This design was run with a modified .lib file in place of the original IHP SG13G2 PDK's. Gate delays, capacitances and power were changed (see the excerpt below), so these are not the results of the original IHP SG13G2. The PDK's .lef, .gds and wire RC files are unchanged.

## config.mk

```make
export PLATFORM = ihp-sg13g2
export DESIGN_NAME = atomik_core_v2
export DESIGN_NICKNAME = d
export VERILOG_FILES = /design/src/rtl/atomik_core_v2.sv
export SDC_FILE = /design/constraint.sdc
export NUM_CORES = 1
export LEC_CHECK = 0
export ABC_AREA = 1
export BUFFER_PORTS_ARGS = -buffer_cell sg13g2_buf_2
export CORE_UTILIZATION = 53
export DETAILED_ROUTE_END_ITERATION = 7
export LIB_FILES = /design/modified/sg13g2_stdcell_typ_1p20V_25C.lib
export PLACE_DENSITY_LB_ADDON = 0.15
export REMOVE_ABC_BUFFERS = 1
export SLEW_MARGIN = 40
export SYNTH_ARGS = -nofsm -noshare
export SYNTH_HDL_FRONTEND = slang
export SYNTH_SLANG_ARGS = --single-unit
```

## constraint.sdc

```tcl
create_clock -name clk -period 0.8 [get_ports clk]
set_clock_uncertainty 0.15 [all_clocks]
set_input_delay 0.04 -clock clk [delete_from_list [all_inputs] [get_ports clk]]
set_output_delay 0.04 -clock clk [all_outputs]
set_load 0.02 [all_outputs]
```

## src/rtl/atomik_core_v2.sv

```systemverilog
// XOR delta-accumulation state core.
// Holds a loaded initial state plus an XOR accumulator of deltas and rebuilds
// current state = initial ^ accumulator on READ. Re-applying the same deltas
// cancels them, which gives rollback for free.
// Optional feature macro: ATOMIK_DELTA_COUNT_EN adds a saturating delta_count.
module atomik_core_v2 #(
    parameter int unsigned DATA_WIDTH  = 64,
    parameter int unsigned COUNT_WIDTH = 32
) (
    input  logic                   clk,
    input  logic                   rst_n,
    input  logic [1:0]             operation,
    input  logic [DATA_WIDTH-1:0]  data_in,
    output logic [DATA_WIDTH-1:0]  data_out,
    output logic                   data_valid,
    output logic                   accumulator_zero,
    output logic [DATA_WIDTH-1:0]  debug_initial_state,
    output logic [DATA_WIDTH-1:0]  debug_accumulator
`ifdef ATOMIK_DELTA_COUNT_EN
    ,
    output logic [COUNT_WIDTH-1:0] delta_count
`endif
);

    typedef enum logic [1:0] {
        OpNop  = 2'b00,
        OpLoad = 2'b01,
        OpAcc  = 2'b10,
        OpRead = 2'b11
    } op_e;

    op_e                   op;
    logic [DATA_WIDTH-1:0] init_q, init_d;
    logic [DATA_WIDTH-1:0] acc_q, acc_d;
    logic [DATA_WIDTH-1:0] dout_q, dout_d;
    logic                  valid_q, valid_d;

    assign op = op_e'(operation);

    // Next-state decode for the state, accumulator and read-out registers.
    always_comb begin
        init_d  = init_q;
        acc_d   = acc_q;
        dout_d  = dout_q;
        valid_d = 1'b0;
        unique case (op)
            OpNop:  ;
            OpLoad: begin
                init_d = data_in;
                acc_d  = '0;
            end
            OpAcc:  acc_d = acc_q ^ data_in;
            OpRead: begin
                // Uses pre-edge register values, so a READ never sees its own cycle.
                dout_d  = init_q ^ acc_q;
                valid_d = 1'b1;
            end
            default: ;
        endcase
    end

    // State registers with synchronous active-low reset.
    always_ff @(posedge clk) begin
        if (!rst_n) begin
            init_q  <= '0;
            acc_q   <= '0;
            dout_q  <= '0;
            valid_q <= 1'b0;
        end else begin
            init_q  <= init_d;
            acc_q   <= acc_d;
            dout_q  <= dout_d;
            valid_q <= valid_d;
        end
    end

    assign data_out            = dout_q;
    assign data_valid          = valid_q;
    assign accumulator_zero    = (acc_q == '0);
    assign debug_initial_state = init_q;
    assign debug_accumulator   = acc_q;

`ifdef ATOMIK_DELTA_COUNT_EN
    logic [COUNT_WIDTH-1:0] cnt_q, cnt_d;

    // Delta counter: cleared by LOAD, saturates at all-ones.
    always_comb begin
        cnt_d = cnt_q;
        if (op == OpLoad) begin
            cnt_d = '0;
        end else if (op == OpAcc && cnt_q != '1) begin
            cnt_d = cnt_q + COUNT_WIDTH'(1);
        end
    end

    // Counter register with synchronous active-low reset.
    always_ff @(posedge clk) begin
        if (!rst_n) begin
            cnt_q <= '0;
        end else begin
            cnt_q <= cnt_d;
        end
    end

    assign delta_count = cnt_q;
`endif

endmodule

```

## ihp-sg13g2_excerpts/config.mk

```make
# From ihp-sg13g2/config.mk (excerpt)
# The design's config.mk overrides what is set with ?=.
export DONT_USE_CELLS += \
sg13g2_lgcp_1 \
sg13g2_sighold \
sg13g2_slgcp_1 \
sg13g2_dfrbp_2
export IO_PLACER_V ?= Metal2
export IO_PLACER_H ?= Metal3
export MIN_ROUTING_LAYER    ?= Metal2
export MAX_ROUTING_LAYER    ?= Metal5
```

## ihp-sg13g2_excerpts/tech.lef

```lef
# From ihp-sg13g2/lef/sg13g2_tech.lef (excerpt)
LAYER Metal1
  TYPE ROUTING ;
  DIRECTION HORIZONTAL ;
  PITCH 0.42 ;
  WIDTH 0.16 ;
END Metal1
LAYER Metal2
  TYPE ROUTING ;
  DIRECTION VERTICAL ;
  PITCH 0.48 ;
  WIDTH 0.20 ;
END Metal2
LAYER Metal3
  TYPE ROUTING ;
  DIRECTION HORIZONTAL ;
  PITCH 0.42 ;
  WIDTH 0.20 ;
END Metal3
LAYER Metal4
  TYPE ROUTING ;
  DIRECTION VERTICAL ;
  PITCH 0.48 ;
  WIDTH 0.20 ;
END Metal4
LAYER Metal5
  TYPE ROUTING ;
  DIRECTION HORIZONTAL ;
  PITCH 0.42 ;
  WIDTH 0.20 ;
END Metal5
# From ihp-sg13g2/lef/sg13g2_stdcell.lef (excerpt)
SITE CoreSite
  CLASS CORE ;
  SIZE 0.48 BY 3.78 ;
END CoreSite
```

## ihp-sg13g2_excerpts/setRC.tcl

```tcl
# From ihp-sg13g2/setRC.tcl (excerpt)
# Resistance in kohm and capacitance in pF, per um of wire. Final timing uses extracted values instead.
set_layer_rc -layer Metal2 -resistance 2.53519E-03 -capacitance 1.69121E-04
set_layer_rc -layer Metal3 -resistance 1.54329E-03 -capacitance 1.82832E-04
set_layer_rc -layer Metal4 -resistance 6.31424E-04 -capacitance 1.66454E-04
set_layer_rc -layer Metal5 -resistance 6.84051E-04 -capacitance 8.57431E-05
set_wire_rc -signal -resistance 2.07259E-03 -capacitance 1.73072E-04
set_wire_rc -clock -resistance 2.48603E-03 -capacitance 1.44812E-04
```

## ihp-sg13g2_excerpts/modified/cells.lib

```liberty
/* modified .lib: these are not the original PDK's values */
/* Excerpt of the modified library that the flow read. It holds, for a selection of cell families,
   the type with the most instances after synthesis. It also covers part of the worst setup path
   after layout. Some of that path's arcs have their delay table, with only the index points near
   the path's slews and loads. Of an arc's conditions, only those that set its delay on the path are
   kept. The other tables are samples, cut to their first index points. Other cells, attributes and
   tables are omitted. */
/* /design/modified/sg13g2_stdcell_typ_1p20V_25C.lib (modified) */
library (sg13g2_stdcell_typ_1p20V_25C) {
  delay_model : table_lookup;
  capacitive_load_unit (1,pf);
  leakage_power_unit : "1pW";
  time_unit : "1ns";
  voltage_unit : "1V";
  input_threshold_pct_fall : 50;
  input_threshold_pct_rise : 50;
  nom_voltage : 1.2;
  output_threshold_pct_fall : 50;
  output_threshold_pct_rise : 50;
  slew_lower_threshold_pct_fall : 20;
  slew_lower_threshold_pct_rise : 20;
  slew_upper_threshold_pct_fall : 80;
  slew_upper_threshold_pct_rise : 80;
  power_lut_template (POWER_7x7ds1) {
    variable_1 : input_transition_time;
    variable_2 : total_output_net_capacitance;
  }
  lu_table_template (TIMING_DELAY_7x7ds1) {
    variable_1 : input_net_transition;
    variable_2 : total_output_net_capacitance;
  }
  power_lut_template (passive_POWER_7x1ds1) {
    variable_1 : input_transition_time;
  }
  cell (sg13g2_a21oi_1) {
    area : 9.072;
    cell_leakage_power : 84.713;
    pin (Y) {
      direction : "output";
      function : "!((A1*A2)+B1)";
      max_capacitance : 0.3;
      timing () {
        related_pin : "B1";
        timing_sense : negative_unate;
        timing_type : combinational;
        when : "(A1 * !A2)";
        cell_rise (TIMING_DELAY_7x7ds1) {
          index_1 ("0.0186, 0.0966");
          index_2 ("0.001, 0.0234");
          values ( \
            "0.0287637, 0.115623", \
            "0.0464582, 0.138527" \
          );
        }
      }
    }
    pin (A1) {
      direction : "input";
      capacitance : 0.002381;
      rise_capacitance : 0.00235888;
      fall_capacitance : 0.00240312;
    }
    pin (A2) {
      direction : "input";
      capacitance : 0.0024091;
      rise_capacitance : 0.0024457;
      fall_capacitance : 0.0023725;
    }
    pin (B1) {
      direction : "input";
      capacitance : 0.00227385;
      rise_capacitance : 0.00232955;
      fall_capacitance : 0.00221815;
    }
  }
  cell (sg13g2_and3_1) {
    area : 12.7008;
    cell_leakage_power : 104.13;
    pin (X) {
      direction : "output";
      function : "(A*B*C)";
      max_capacitance : 0.3;
      timing () {
        related_pin : "A";
        timing_sense : positive_unate;
        timing_type : combinational;
        cell_rise (TIMING_DELAY_7x7ds1) {
          index_1 ("0.0186, 0.0966");
          index_2 ("0.001, 0.0234");
          values ( \
            "0.0521422, 0.0959946", \
            "0.070586, 0.114734" \
          );
        }
      }
    }
    pin (A) {
      direction : "input";
      capacitance : 0.00235822;
      rise_capacitance : 0.0023516;
      fall_capacitance : 0.00236483;
    }
    pin (B) {
      direction : "input";
      capacitance : 0.0023384;
      rise_capacitance : 0.00237757;
      fall_capacitance : 0.00229923;
    }
    pin (C) {
      direction : "input";
      capacitance : 0.00234591;
      rise_capacitance : 0.00239625;
      fall_capacitance : 0.00229557;
    }
  }
  cell (sg13g2_buf_1) {
    area : 7.2576;
    pin (X) {
      direction : "output";
      function : "A";
      max_capacitance : 0.3;
      timing () {
        related_pin : "A";
        timing_sense : positive_unate;
        timing_type : combinational;
        cell_rise (TIMING_DELAY_7x7ds1) {
          index_1 ("0.0966, 0.174, 0.3294");
          index_2 ("0.001, 0.0234, 0.039, 0.0648");
          values ( \
            "0.0672092, 0.120875, 0.156229, 0.214399", \
            "0.0840683, 0.138331, 0.173618, 0.231886", \
            "0.107655, 0.16419, 0.199411, 0.257416" \
          );
        }
      }
    }
    pin (A) {
      direction : "input";
      capacitance : 0.00230866;
      rise_capacitance : 0.00233858;
      fall_capacitance : 0.00227873;
    }
  }
  cell (sg13g2_buf_2) {
    area : 9.072;
    pin (X) {
      direction : "output";
      function : "A";
      max_capacitance : 0.6;
      timing () {
        related_pin : "A";
        timing_sense : positive_unate;
        timing_type : combinational;
        cell_rise (TIMING_DELAY_7x7ds1) {
          index_1 ("0.0186, 0.0966");
          index_2 ("0.001, 0.0468");
          values ( \
            "0.0454153, 0.102224", \
            "0.0757418, 0.133426" \
          );
        }
      }
    }
    pin (A) {
      direction : "input";
      capacitance : 0.00267165;
      rise_capacitance : 0.00271626;
      fall_capacitance : 0.00262703;
    }
  }
  cell (sg13g2_buf_8) {
    area : 23.5872;
    cell_leakage_power : 422.541;
    pin (X) {
      direction : "output";
      function : "A";
      max_capacitance : 2.4;
    }
    pin (A) {
      direction : "input";
      capacitance : 0.0087371;
      rise_capacitance : 0.00888303;
      fall_capacitance : 0.00859117;
    }
  }
  cell (sg13g2_dfrbpq_1) {
    area : 48.9888;
    cell_leakage_power : 439.044;
    pin (Q) {
      direction : "output";
      function : "IQ";
      max_capacitance : 0.3;
      timing () {
        related_pin : "CLK";
        timing_sense : non_unate;
        timing_type : rising_edge;
        cell_rise (TIMING_DELAY_7x7ds1) {
          index_1 ("0.0186, 0.0966, 0.174");
          index_2 ("0.001, 0.0234");
          values ( \
            "0.0859716, 0.121856", \
            "0.106636, 0.142836", \
            "0.120754, 0.156888" \
          );
        }
      }
    }
    pin (CLK) {
      direction : "input";
      capacitance : 0.00276968;
      rise_capacitance : 0.00296935;
      fall_capacitance : 0.00253673;
      internal_power () {
        rise_power (passive_POWER_7x1ds1) {
          index_1 ("0.0186, 0.0966, 0.174");
          values ( \
            "0.0181168, 0.0174832, 0.0175265" \
          );
        }
      }
    }
    pin (D) {
      direction : "input";
      capacitance : 0.00141962;
      rise_capacitance : 0.00140953;
      fall_capacitance : 0.00142972;
    }
    pin (RESET_B) {
      direction : "input";
      capacitance : 0.00508666;
      rise_capacitance : 0.00509659;
      fall_capacitance : 0.00507838;
    }
    ff (IQ,IQN) {
      clear : "RESET_B'";
      clocked_on : "CLK";
      next_state : "D";
    }
  }
  cell (sg13g2_inv_1) {
    area : 5.4432;
    cell_leakage_power : 33.3917;
    pin (Y) {
      direction : "output";
      function : "!(A)";
      max_capacitance : 0.3;
      timing () {
        related_pin : "A";
        timing_sense : negative_unate;
        timing_type : combinational;
        cell_rise (TIMING_DELAY_7x7ds1) {
          index_1 ("0.0186, 0.0966, 0.174");
          index_2 ("0.001, 0.0234, 0.039");
          values ( \
            "0.0115162, 0.0475423, 0.0717567", \
            "0.0223067, 0.0713322, 0.0965115", \
            "0.0276972, 0.0901768, 0.118293" \
          );
        }
      }
      internal_power () {
        related_pin : "A";
        rise_power (POWER_7x7ds1) {
          index_1 ("0.0186, 0.0966");
          index_2 ("0.001, 0.0234, 0.039");
          values ( \
            "0.0020498, 0.00263592, 0.00262786", \
            "0.00204919, 0.00230965, 0.00241314" \
          );
        }
      }
    }
    pin (A) {
      direction : "input";
      capacitance : 0.00215059;
      rise_capacitance : 0.0021894;
      fall_capacitance : 0.00211178;
    }
  }
  cell (sg13g2_nand2_1) {
    area : 7.2576;
    cell_leakage_power : 35.7481;
    pin (Y) {
      direction : "output";
      function : "!(A*B)";
      max_capacitance : 0.3;
      timing () {
        related_pin : "A";
        timing_sense : negative_unate;
        timing_type : combinational;
        cell_rise (TIMING_DELAY_7x7ds1) {
          index_1 ("0.0186, 0.0966");
          index_2 ("0.001, 0.0234");
          values ( \
            "0.0161298, 0.0616708", \
            "0.031031, 0.0919542" \
          );
        }
      }
    }
    pin (A) {
      direction : "input";
      capacitance : 0.00294365;
      rise_capacitance : 0.00298619;
      fall_capacitance : 0.0029011;
    }
    pin (B) {
      direction : "input";
      capacitance : 0.00303768;
      rise_capacitance : 0.00315795;
      fall_capacitance : 0.0029174;
    }
  }
  cell (sg13g2_nor3_2) {
    area : 16.3296;
    cell_leakage_power : 98.4263;
    pin (Y) {
      direction : "output";
      function : "!(A+B+C)";
      max_capacitance : 0.6;
      timing () {
        related_pin : "A";
        timing_sense : negative_unate;
        timing_type : combinational;
        cell_rise (TIMING_DELAY_7x7ds1) {
          index_1 ("0.0186, 0.0966");
          index_2 ("0.001, 0.0468");
          values ( \
            "0.0656312, 0.258042", \
            "0.089197, 0.283759" \
          );
        }
      }
      internal_power () {
        related_pin : "C";
        rise_power (POWER_7x7ds1) {
          index_1 ("0.0186, 0.0966");
          index_2 ("0.001, 0.0468, 0.078");
          values ( \
            "0.00768279, 0.00871171, 0.00868179", \
            "0.00744795, 0.00811575, 0.00817415" \
          );
        }
      }
    }
    pin (A) {
      direction : "input";
      capacitance : 0.00431977;
      rise_capacitance : 0.00427043;
      fall_capacitance : 0.0043691;
    }
    pin (B) {
      direction : "input";
      capacitance : 0.00431385;
      rise_capacitance : 0.00431261;
      fall_capacitance : 0.00431508;
    }
    pin (C) {
      direction : "input";
      capacitance : 0.00417889;
      rise_capacitance : 0.00430736;
      fall_capacitance : 0.0040504;
    }
  }
  cell (sg13g2_o21ai_1) {
    area : 9.072;
    cell_leakage_power : 56.988;
    pin (Y) {
      direction : "output";
      function : "!((A1+A2)*B1)";
      max_capacitance : 0.3;
      timing () {
        related_pin : "B1";
        timing_sense : negative_unate;
        timing_type : combinational;
        when : "(!A1 * A2)";
        cell_fall (TIMING_DELAY_7x7ds1) {
          index_1 ("0.0966, 0.174");
          index_2 ("0.001, 0.0234, 0.039");
          values ( \
            "0.0297648, 0.0956449, 0.133479", \
            "0.0361668, 0.115222, 0.155622" \
          );
        }
      }
    }
    pin (A1) {
      direction : "input";
      capacitance : 0.00286582;
      rise_capacitance : 0.00294455;
      fall_capacitance : 0.00278708;
    }
    pin (A2) {
      direction : "input";
      capacitance : 0.00283951;
      rise_capacitance : 0.00299841;
      fall_capacitance : 0.00268061;
    }
    pin (B1) {
      direction : "input";
      capacitance : 0.00272819;
      rise_capacitance : 0.00280468;
      fall_capacitance : 0.00265169;
    }
  }
  cell (sg13g2_tiehi) {
    area : 7.2576;
    cell_leakage_power : 45.8722;
    pin (L_HI) {
      direction : "output";
      function : "1";
    }
  }
  cell (sg13g2_xor2_1) {
    area : 14.5152;
    cell_leakage_power : 127.524;
    pin (X) {
      direction : "output";
      function : "(A^B)";
      max_capacitance : 0.3;
      timing () {
        related_pin : "A";
        timing_sense : non_unate;
        timing_type : combinational;
        cell_rise (TIMING_DELAY_7x7ds1) {
          index_1 ("0.0186, 0.0966");
          index_2 ("0.001, 0.0234, 0.039");
          values ( \
            "0.0328867, 0.106774, 0.157378", \
            "0.0489102, 0.12531, 0.176079" \
          );
        }
      }
    }
    pin (A) {
      direction : "input";
      capacitance : 0.00608999;
      rise_capacitance : 0.00616247;
      fall_capacitance : 0.00601749;
    }
    pin (B) {
      direction : "input";
      capacitance : 0.00544375;
      rise_capacitance : 0.00552978;
      fall_capacitance : 0.00535772;
    }
  }
}
```

The following results are with the modified .lib, not the original.
After elaboration in Yosys (flattened, before gate mapping)
Cells that the tools add are included.
{"block": "word_totals", "word_cells": 13, "output_inout_bits": 194, "romBits": 0, "latchBits": 0, "register_bits": 193, "memories": 0, "mem_bits_rw": 0}
{"block": "classes", "eq_ne": 3, "mux": 2, "shifts": 0, "n_bitwise": 2, "add_sub_neg": 0, "magnitude_cmp": 0, "n_div": 0, "reduce_logical": 2, "multipliers": 0}
{"op": "$pmux W64 S2", "n": 1}
{"op": "$xor A64 B64 Y64", "n": 2}
{"op": "$logic_not A64 Y1", "n": 1}
{"op": "$eq A2 B2 Y1 const B", "n": 2}
{"op": "$eq A2 B1 Y1 const B", "n": 1}
{"op": "$reduce_bool A2 Y1", "n": 1}
{"op": "$mux W1", "n": 1}

Logic depth before layout (Yosys ltp)
{"block": "depth", "word_depth": 2, "depth_mapped": 8, "ltp_nobuf": 7}

Worst setup path after synthesis
No wires, ideal clock.
{"block": "synth_timing", "path_kind": "reg2out", "start": "register acc_q[17], in the netlist debug_accumulator[17]", "end": "output port accumulator_zero", "arrival_time_ns": 0.489, "slack_ns": 0.121, "path_stages_with_launch": 8, "path_buffers": 0, "t_required_ns": 0.610, "cell_sequence": "dfrbpq_1 -> inv_1 -> nand2_1 -> nor2_1 -> nand2_1 -> nor2_1 -> nand2_1 -> nor2_1"}
{"block": "synth_between", "elab_chain_len": 1}
{"element": "start, declared", "line": "34", "text": "logic [DATA_WIDTH-1:0] acc_q, acc_d;"}
{"element": "start signal, assigned", "line": "66", "text": "acc_q <= '0;"}
{"element": "start signal, assigned", "line": "71", "text": "acc_q <= acc_d;"}
{"element": "$logic_not A64 Y1", "line": "79", "text": "assign accumulator_zero = (acc_q == '0);"}
{"element": "end, declared", "line": "16", "text": "output logic accumulator_zero,"}
No other way between the ends.

Use of the excerpt's cells after synthesis
{"cell_type": "inv_1", "n": 248, "total_area_um2": 1349.9}
{"cell_type": "dfrbpq_1", "n": 193, "total_area_um2": 9454.8}
{"cell_type": "a21oi_1", "n": 128, "total_area_um2": 1161.2}
{"cell_type": "o21ai_1", "n": 128, "total_area_um2": 1161.2}
{"cell_type": "nor3_2", "n": 104, "total_area_um2": 1698.3}
{"cell_type": "xor2_1", "n": 64, "total_area_um2": 929.0}
{"cell_type": "nand2_1", "n": 38, "total_area_um2": 275.8}
{"cell_type": "buf_8", "n": 29, "total_area_um2": 684.0}
{"cell_type": "buf_2", "n": 26, "total_area_um2": 235.9}
{"cell_type": "and3_1", "n": 8, "total_area_um2": 101.6}
{"cell_type": "buf_1", "n": 2, "total_area_um2": 14.5}
{"cell_type": "tiehi", "n": 1, "total_area_um2": 7.3}
{"cell_type": "types not in the excerpt (11)", "n": 127, "total_area_um2": 1372.9}
{"cell_type": "total", "n": 1096, "total_area_um2": 18446.4}

Cell delays on the worst setup path of the routed design
With extracted wires. A load is pins plus wire; the timer also models wire resistance, so a delay can differ from the table's value at that load.
{"block": "layout_path_start", "path_kind": "in2reg", "input_arrival_ns": 0.0400}
{"cell_type": "buf_2", "arc": "A->X", "edges": "rise->rise", "wire_delay_in_ns": 0.0000, "input_transition_ns": 0.0001, "fanout": 4, "output_load_pF": 0.0262, "arc_delay_ns": 0.0690}
{"cell_type": "buf_2", "arc": "A->X", "edges": "rise->rise", "wire_delay_in_ns": 0.0007, "input_transition_ns": 0.0504, "fanout": 6, "output_load_pF": 0.0390, "arc_delay_ns": 0.1044}
{"cell_type": "dlygate4sd3_1", "arc": "A->X", "edges": "rise->rise", "wire_delay_in_ns": 0.0002, "input_transition_ns": 0.0718, "fanout": 3, "output_load_pF": 0.0306, "arc_delay_ns": 0.3815}
{"cell_type": "buf_1", "arc": "A->X", "edges": "rise->rise", "wire_delay_in_ns": 0.0008, "input_transition_ns": 0.1115, "fanout": 8, "output_load_pF": 0.0386, "arc_delay_ns": 0.1582}
{"cell_type": "o21ai_1", "arc": "B1->Y", "edges": "rise->fall", "wire_delay_in_ns": 0.0009, "input_transition_ns": 0.1317, "fanout": 1, "output_load_pF": 0.0042, "arc_delay_ns": 0.0429}
{"cell_type": "a21oi_1", "arc": "B1->Y", "edges": "fall->rise", "wire_delay_in_ns": 0.0000, "input_transition_ns": 0.0318, "fanout": 1, "output_load_pF": 0.0053, "arc_delay_ns": 0.0487}
{"cell_type": "dlygate4sd3_1", "arc": "A->X", "edges": "rise->rise", "wire_delay_in_ns": 0.0001, "input_transition_ns": 0.0458, "fanout": 1, "output_load_pF": 0.0046, "arc_delay_ns": 0.3012}
{"block": "layout_path_end", "arrival_time_ns": 1.1488, "t_required_ns": 0.8768, "slack_ns": -0.2720}

The following results are with the modified .lib, not the original.
==> reports/summary.txt <==
================================================================================
Setup repair after global routing missed its margin                         true
Number of max-cap violations                                                   0
Slowest cell on the critical path                                   sg13g2_dlygate4sd3_1
Reported net switching power                                            4.957 mW
Post-synth design cell area                                           18450 um^2
Number of antenna violations at the first check in global routing              0
P per Cell Area                                                     1349 nW/um^2
Net Sw Frac                                                               13.52%
Post-synthesis cell type count                                                23
Setup crit start kind                                                  input pin
Power share of the sequential group                                        62.1%
Number of DRC markers after the initial detailed-route iteration             500
Area growth, synth to finish                                              47.34%
Util after Layout                                                         80.44%
Worst rel slew slack                                                      92.57%
Syn Inst Count                                                              1096
Gpl congestion                                                            0.5732
Static leakage power                                                    477.7 nW
Vias after detailed routing                                                 9815
Total global routing track utilization                                    12.24%
Floorplan die height                                                    221.6 um
Skew-Pair Late Insertion Delay                                           0.29 ns
Path type of the worst min-delay path                               input pin to flip-flop
Power, Total                                                            36.67 mW
Post-layout instance count excluding filler cells                           1865
Worst Slack Setup Final                                               -0.2720 ns
Required @ worst endpoint                                                0.88 ns
Worst Hold Slack                                                    -0.006789 ns
Post-DR vias/cell                                                          5.263
Number of slew-limit violations in the final report                            0
Total core area                                                       33790 um^2
Sum of buffers and inverters on the critical path                              5
Sequential share of the synthesized area                                  51.26%
Crit path kind                                                      input pin to flip-flop
H-tree lvl count                                                               5
Remaining Overflow, GRT                                                        0
CTS root buffer                                                     sg13g2_buf_8
Placement-stage cell area                                             22810 um^2
Fill cells                                                                  1248
Final standard cell area without fillers                              27180 um^2
Outcome                                                             finished with violations
Maximum fanout count along the critical path                                   8
Total number of tap cells                                                      0
Final setup violation count                                                   64
First drt pass iteration count                                                 5
Port Buffers                                                                 261
Via count of the first global-routing pass                                 10118
Max frequency                                                          932.8 MHz
I/O pin count                                                                262
Multi-input logic area                                                 6456 um^2
Minimum clock period                                                    1.072 ns
Die Outline Area                                                      49090 um^2
Cell-internal power                                                     31.71 mW
Wirelength per Cell                                                     25.30 um
Post-detailed-route DRC marker count                                           0
Violations in the final reports                                     negative hold slack, max-fanout violations, negative setup slack
Max-fanout violation count                                                     1
Arrival time at the worst endpoint                                       1.15 ns
Critical-path cell list                                             buf_2, buf_2, dlygate4sd3_1, buf_1, o21ai_1, a21oi_1, dlygate4sd3_1
Initial Utilization                                                       54.60%
Part of the cycle the worst path needs                                    134.0%
Sum of net half-perimeters after detailed placement                     33.03 mm
Post-synthesis average cell area                                      16.83 um^2
Count of nets left with antenna violations after detail routing                0
Fraction of layout cells with a size suffix above 1                       28.90%
Clock transition at the registers of the reported paths                  0.02 ns
Kind of cell adding the most delay to the critical path             buffers and inverters
Number of buffers created by CTS                                              49
Number of hold violations in the final report                                  1
Area taken by flip-flops and latches                                   9455 um^2
Clock tree from TritonCTS                                                  built
Sink Count                                                                   193
Layout net count                                                            1934
Wire length of the first global-routing pass                            70.01 mm
Row count                                                                     48
Type of destination of the critical path                               flip-flop
Crit path largest cell delay                                             0.38 ns
Register bit count reported by yosys                                         193
Most used DFF post-synth                                            sg13g2_dfrbpq_1
Syn. warnings                                                                  1
Detailed-route wire length                                              47.18 mm
Largest net degree at the start of global routing                             17
Actual slew at the worst max-slew pin                                  0.1863 ns
Portion of total power attributed to combinational logic                    9.7%
Diodes inserted                                                                0
Cell count after placement                                                  1670
Highest ir drop seen on vdd                                             22.43 mV
Die Width                                                               221.6 um
Clock group share of total power                                           28.1%
Number of buffers on the longest clock path                                    3
================================================================================
-- registers in the layout, summed over array words and instances, names as in the netlist --
name,count
debug_accumulator,64
debug_initial_state,64
data_valid,1
data_out,64
-- metrics by stage --
stage	setup TNS [ns]	setup slack, ns
after floorplan	-98.67	-0.7859
after global placement	-0.1173	-0.1173
after detailed placement	-0.1016	-0.1016
after CTS	-8.859	-0.2439
after global routing	-9.410	-0.3096
final	-5.759	-0.2720
-- cells by family (layout without fill, tap and decap cells) --
family | after synthesis | in the layout | synth area share, %
flip-flops | 193 | 193 | 51.26
buffers and inverters | 323 | 900 | 14.06
AND/OR/NAND/NOR | 195 | 195 | 13.26
other | 1 | 193 | 0.03934
XOR/XNOR | 64 | 64 | 5.036
AO/OA/AOI/OAI | 320 | 320 | 16.35
-- metal layers --
| layer | vias to the layer above | global-route usage [%] | wire, um |
|---|---|---|---|
| Metal1 | 5070 | - | - |
| Metal3 | 282 | 18.50 | 19520 |
| Metal5 | - | 0 | 24 |
| Metal2 | 4459 | 31.15 | 25550 |
| Metal4 | 4 | 0.6524 | 2093 |
-- cells in the mapped netlist, types with 2 or more instances --
master             n  area share [%]
sg13g2_inv_1     248             7.3
sg13g2_dfrbpq_1  193              51
sg13g2_a21oi_1   128             6.3
sg13g2_o21ai_1   128             6.3
sg13g2_nor3_2    104             9.2
sg13g2_a22oi_1    64             3.8
sg13g2_xor2_1     64             5.0
sg13g2_nand2_1    38             1.5
sg13g2_buf_8      29             3.7
sg13g2_buf_2      26             1.3
sg13g2_nor2_1     24            0.94
sg13g2_nor3_1     16            0.79
sg13g2_buf_4      12            0.94
sg13g2_and3_1      8            0.55
sg13g2_and2_1      2           0.098
sg13g2_buf_1       2           0.079
sg13g2_buf_16      2            0.49
sg13g2_inv_2       2           0.079
sg13g2_nand2_2     2            0.12
-- power groups by stage --
stage / Sequential [mW] / Clock (mW) / Combinational [mW]
floorplan: 23.2 / 0 / 1.09
global placement: 22.9 / 0 / 2.72
detailed placement: 22.9 / 0 / 2.76
CTS: 22.8 / 10.3 / 3.34
global route: 22.8 / 10.7 / 3.85
finish: 22.8 / 10.3 / 3.57
-- what timing repair did --
item | in CTS | in global routing
setup endpoints to repair | 2 | 148
hold endpoints to repair | 160 | 49
pin swaps | 9 | 4
hold buffers | 136 | 11
gates resized for setup | 22 | 66
setup buffers | 2 | 2
-- worst min-delay path: stages --
cell,delay (ns)
sg13g2_buf_2,0.06
sg13g2_nand2_2,0.06
sg13g2_buf_2,0.08
sg13g2_buf_1,0.10
sg13g2_o21ai_1,0.05
sg13g2_inv_1,0.01
-- final timing paths --
kind	start	end	slack, ns	cells past startpoint
worst min-delay path	operation[1]	data_out[31]$_SDFFE_PN0P_	-0.007	6
worst max register to register	debug_initial_state[53]$_SDFFE_PN0P_	debug_initial_state[53]$_SDFFE_PN0P_	0.05	3
worst min register to register	debug_initial_state[1]$_SDFFE_PN0P_	debug_initial_state[1]$_SDFFE_PN0P_	0.04	2
worst max-delay path	rst_n	debug_initial_state[48]$_SDFFE_PN0P_	-0.27	7
-- placed cells by master (no fill, tap or decap), types with 16 or more instances in the layout --
cell type / Yosys / layout
sg13g2_o21ai_1: 128 / 128
sg13g2_nor3_2: 104 / 104
sg13g2_dfrbpq_1: 193 / 193
sg13g2_buf_2: 26 / 301
sg13g2_buf_8: 29 / 73
sg13g2_buf_4: 12 / 17
sg13g2_tiehi: 1 / 193
sg13g2_a21oi_1: 128 / 128
sg13g2_inv_1: 248 / 244
sg13g2_buf_16: 2 / 16
sg13g2_xor2_1: 64 / 64
sg13g2_dlygate4sd3_1: 0 / 143
sg13g2_buf_1: 2 / 98
sg13g2_nand2_1: 38 / 32
sg13g2_nor3_1: 16 / 16
sg13g2_a22oi_1: 64 / 64
-- layout make-up --
type	count	area share [%]
Tie cell	193	5.153
Sequential cell	193	34.78
Timing Repair Buffer	598	25.60
Clock buffer	50	5.567
Inverter	252	5.153
Multi-Input combinational cell	579	23.75
Note: power is estimated with default switching activity, not from simulation.
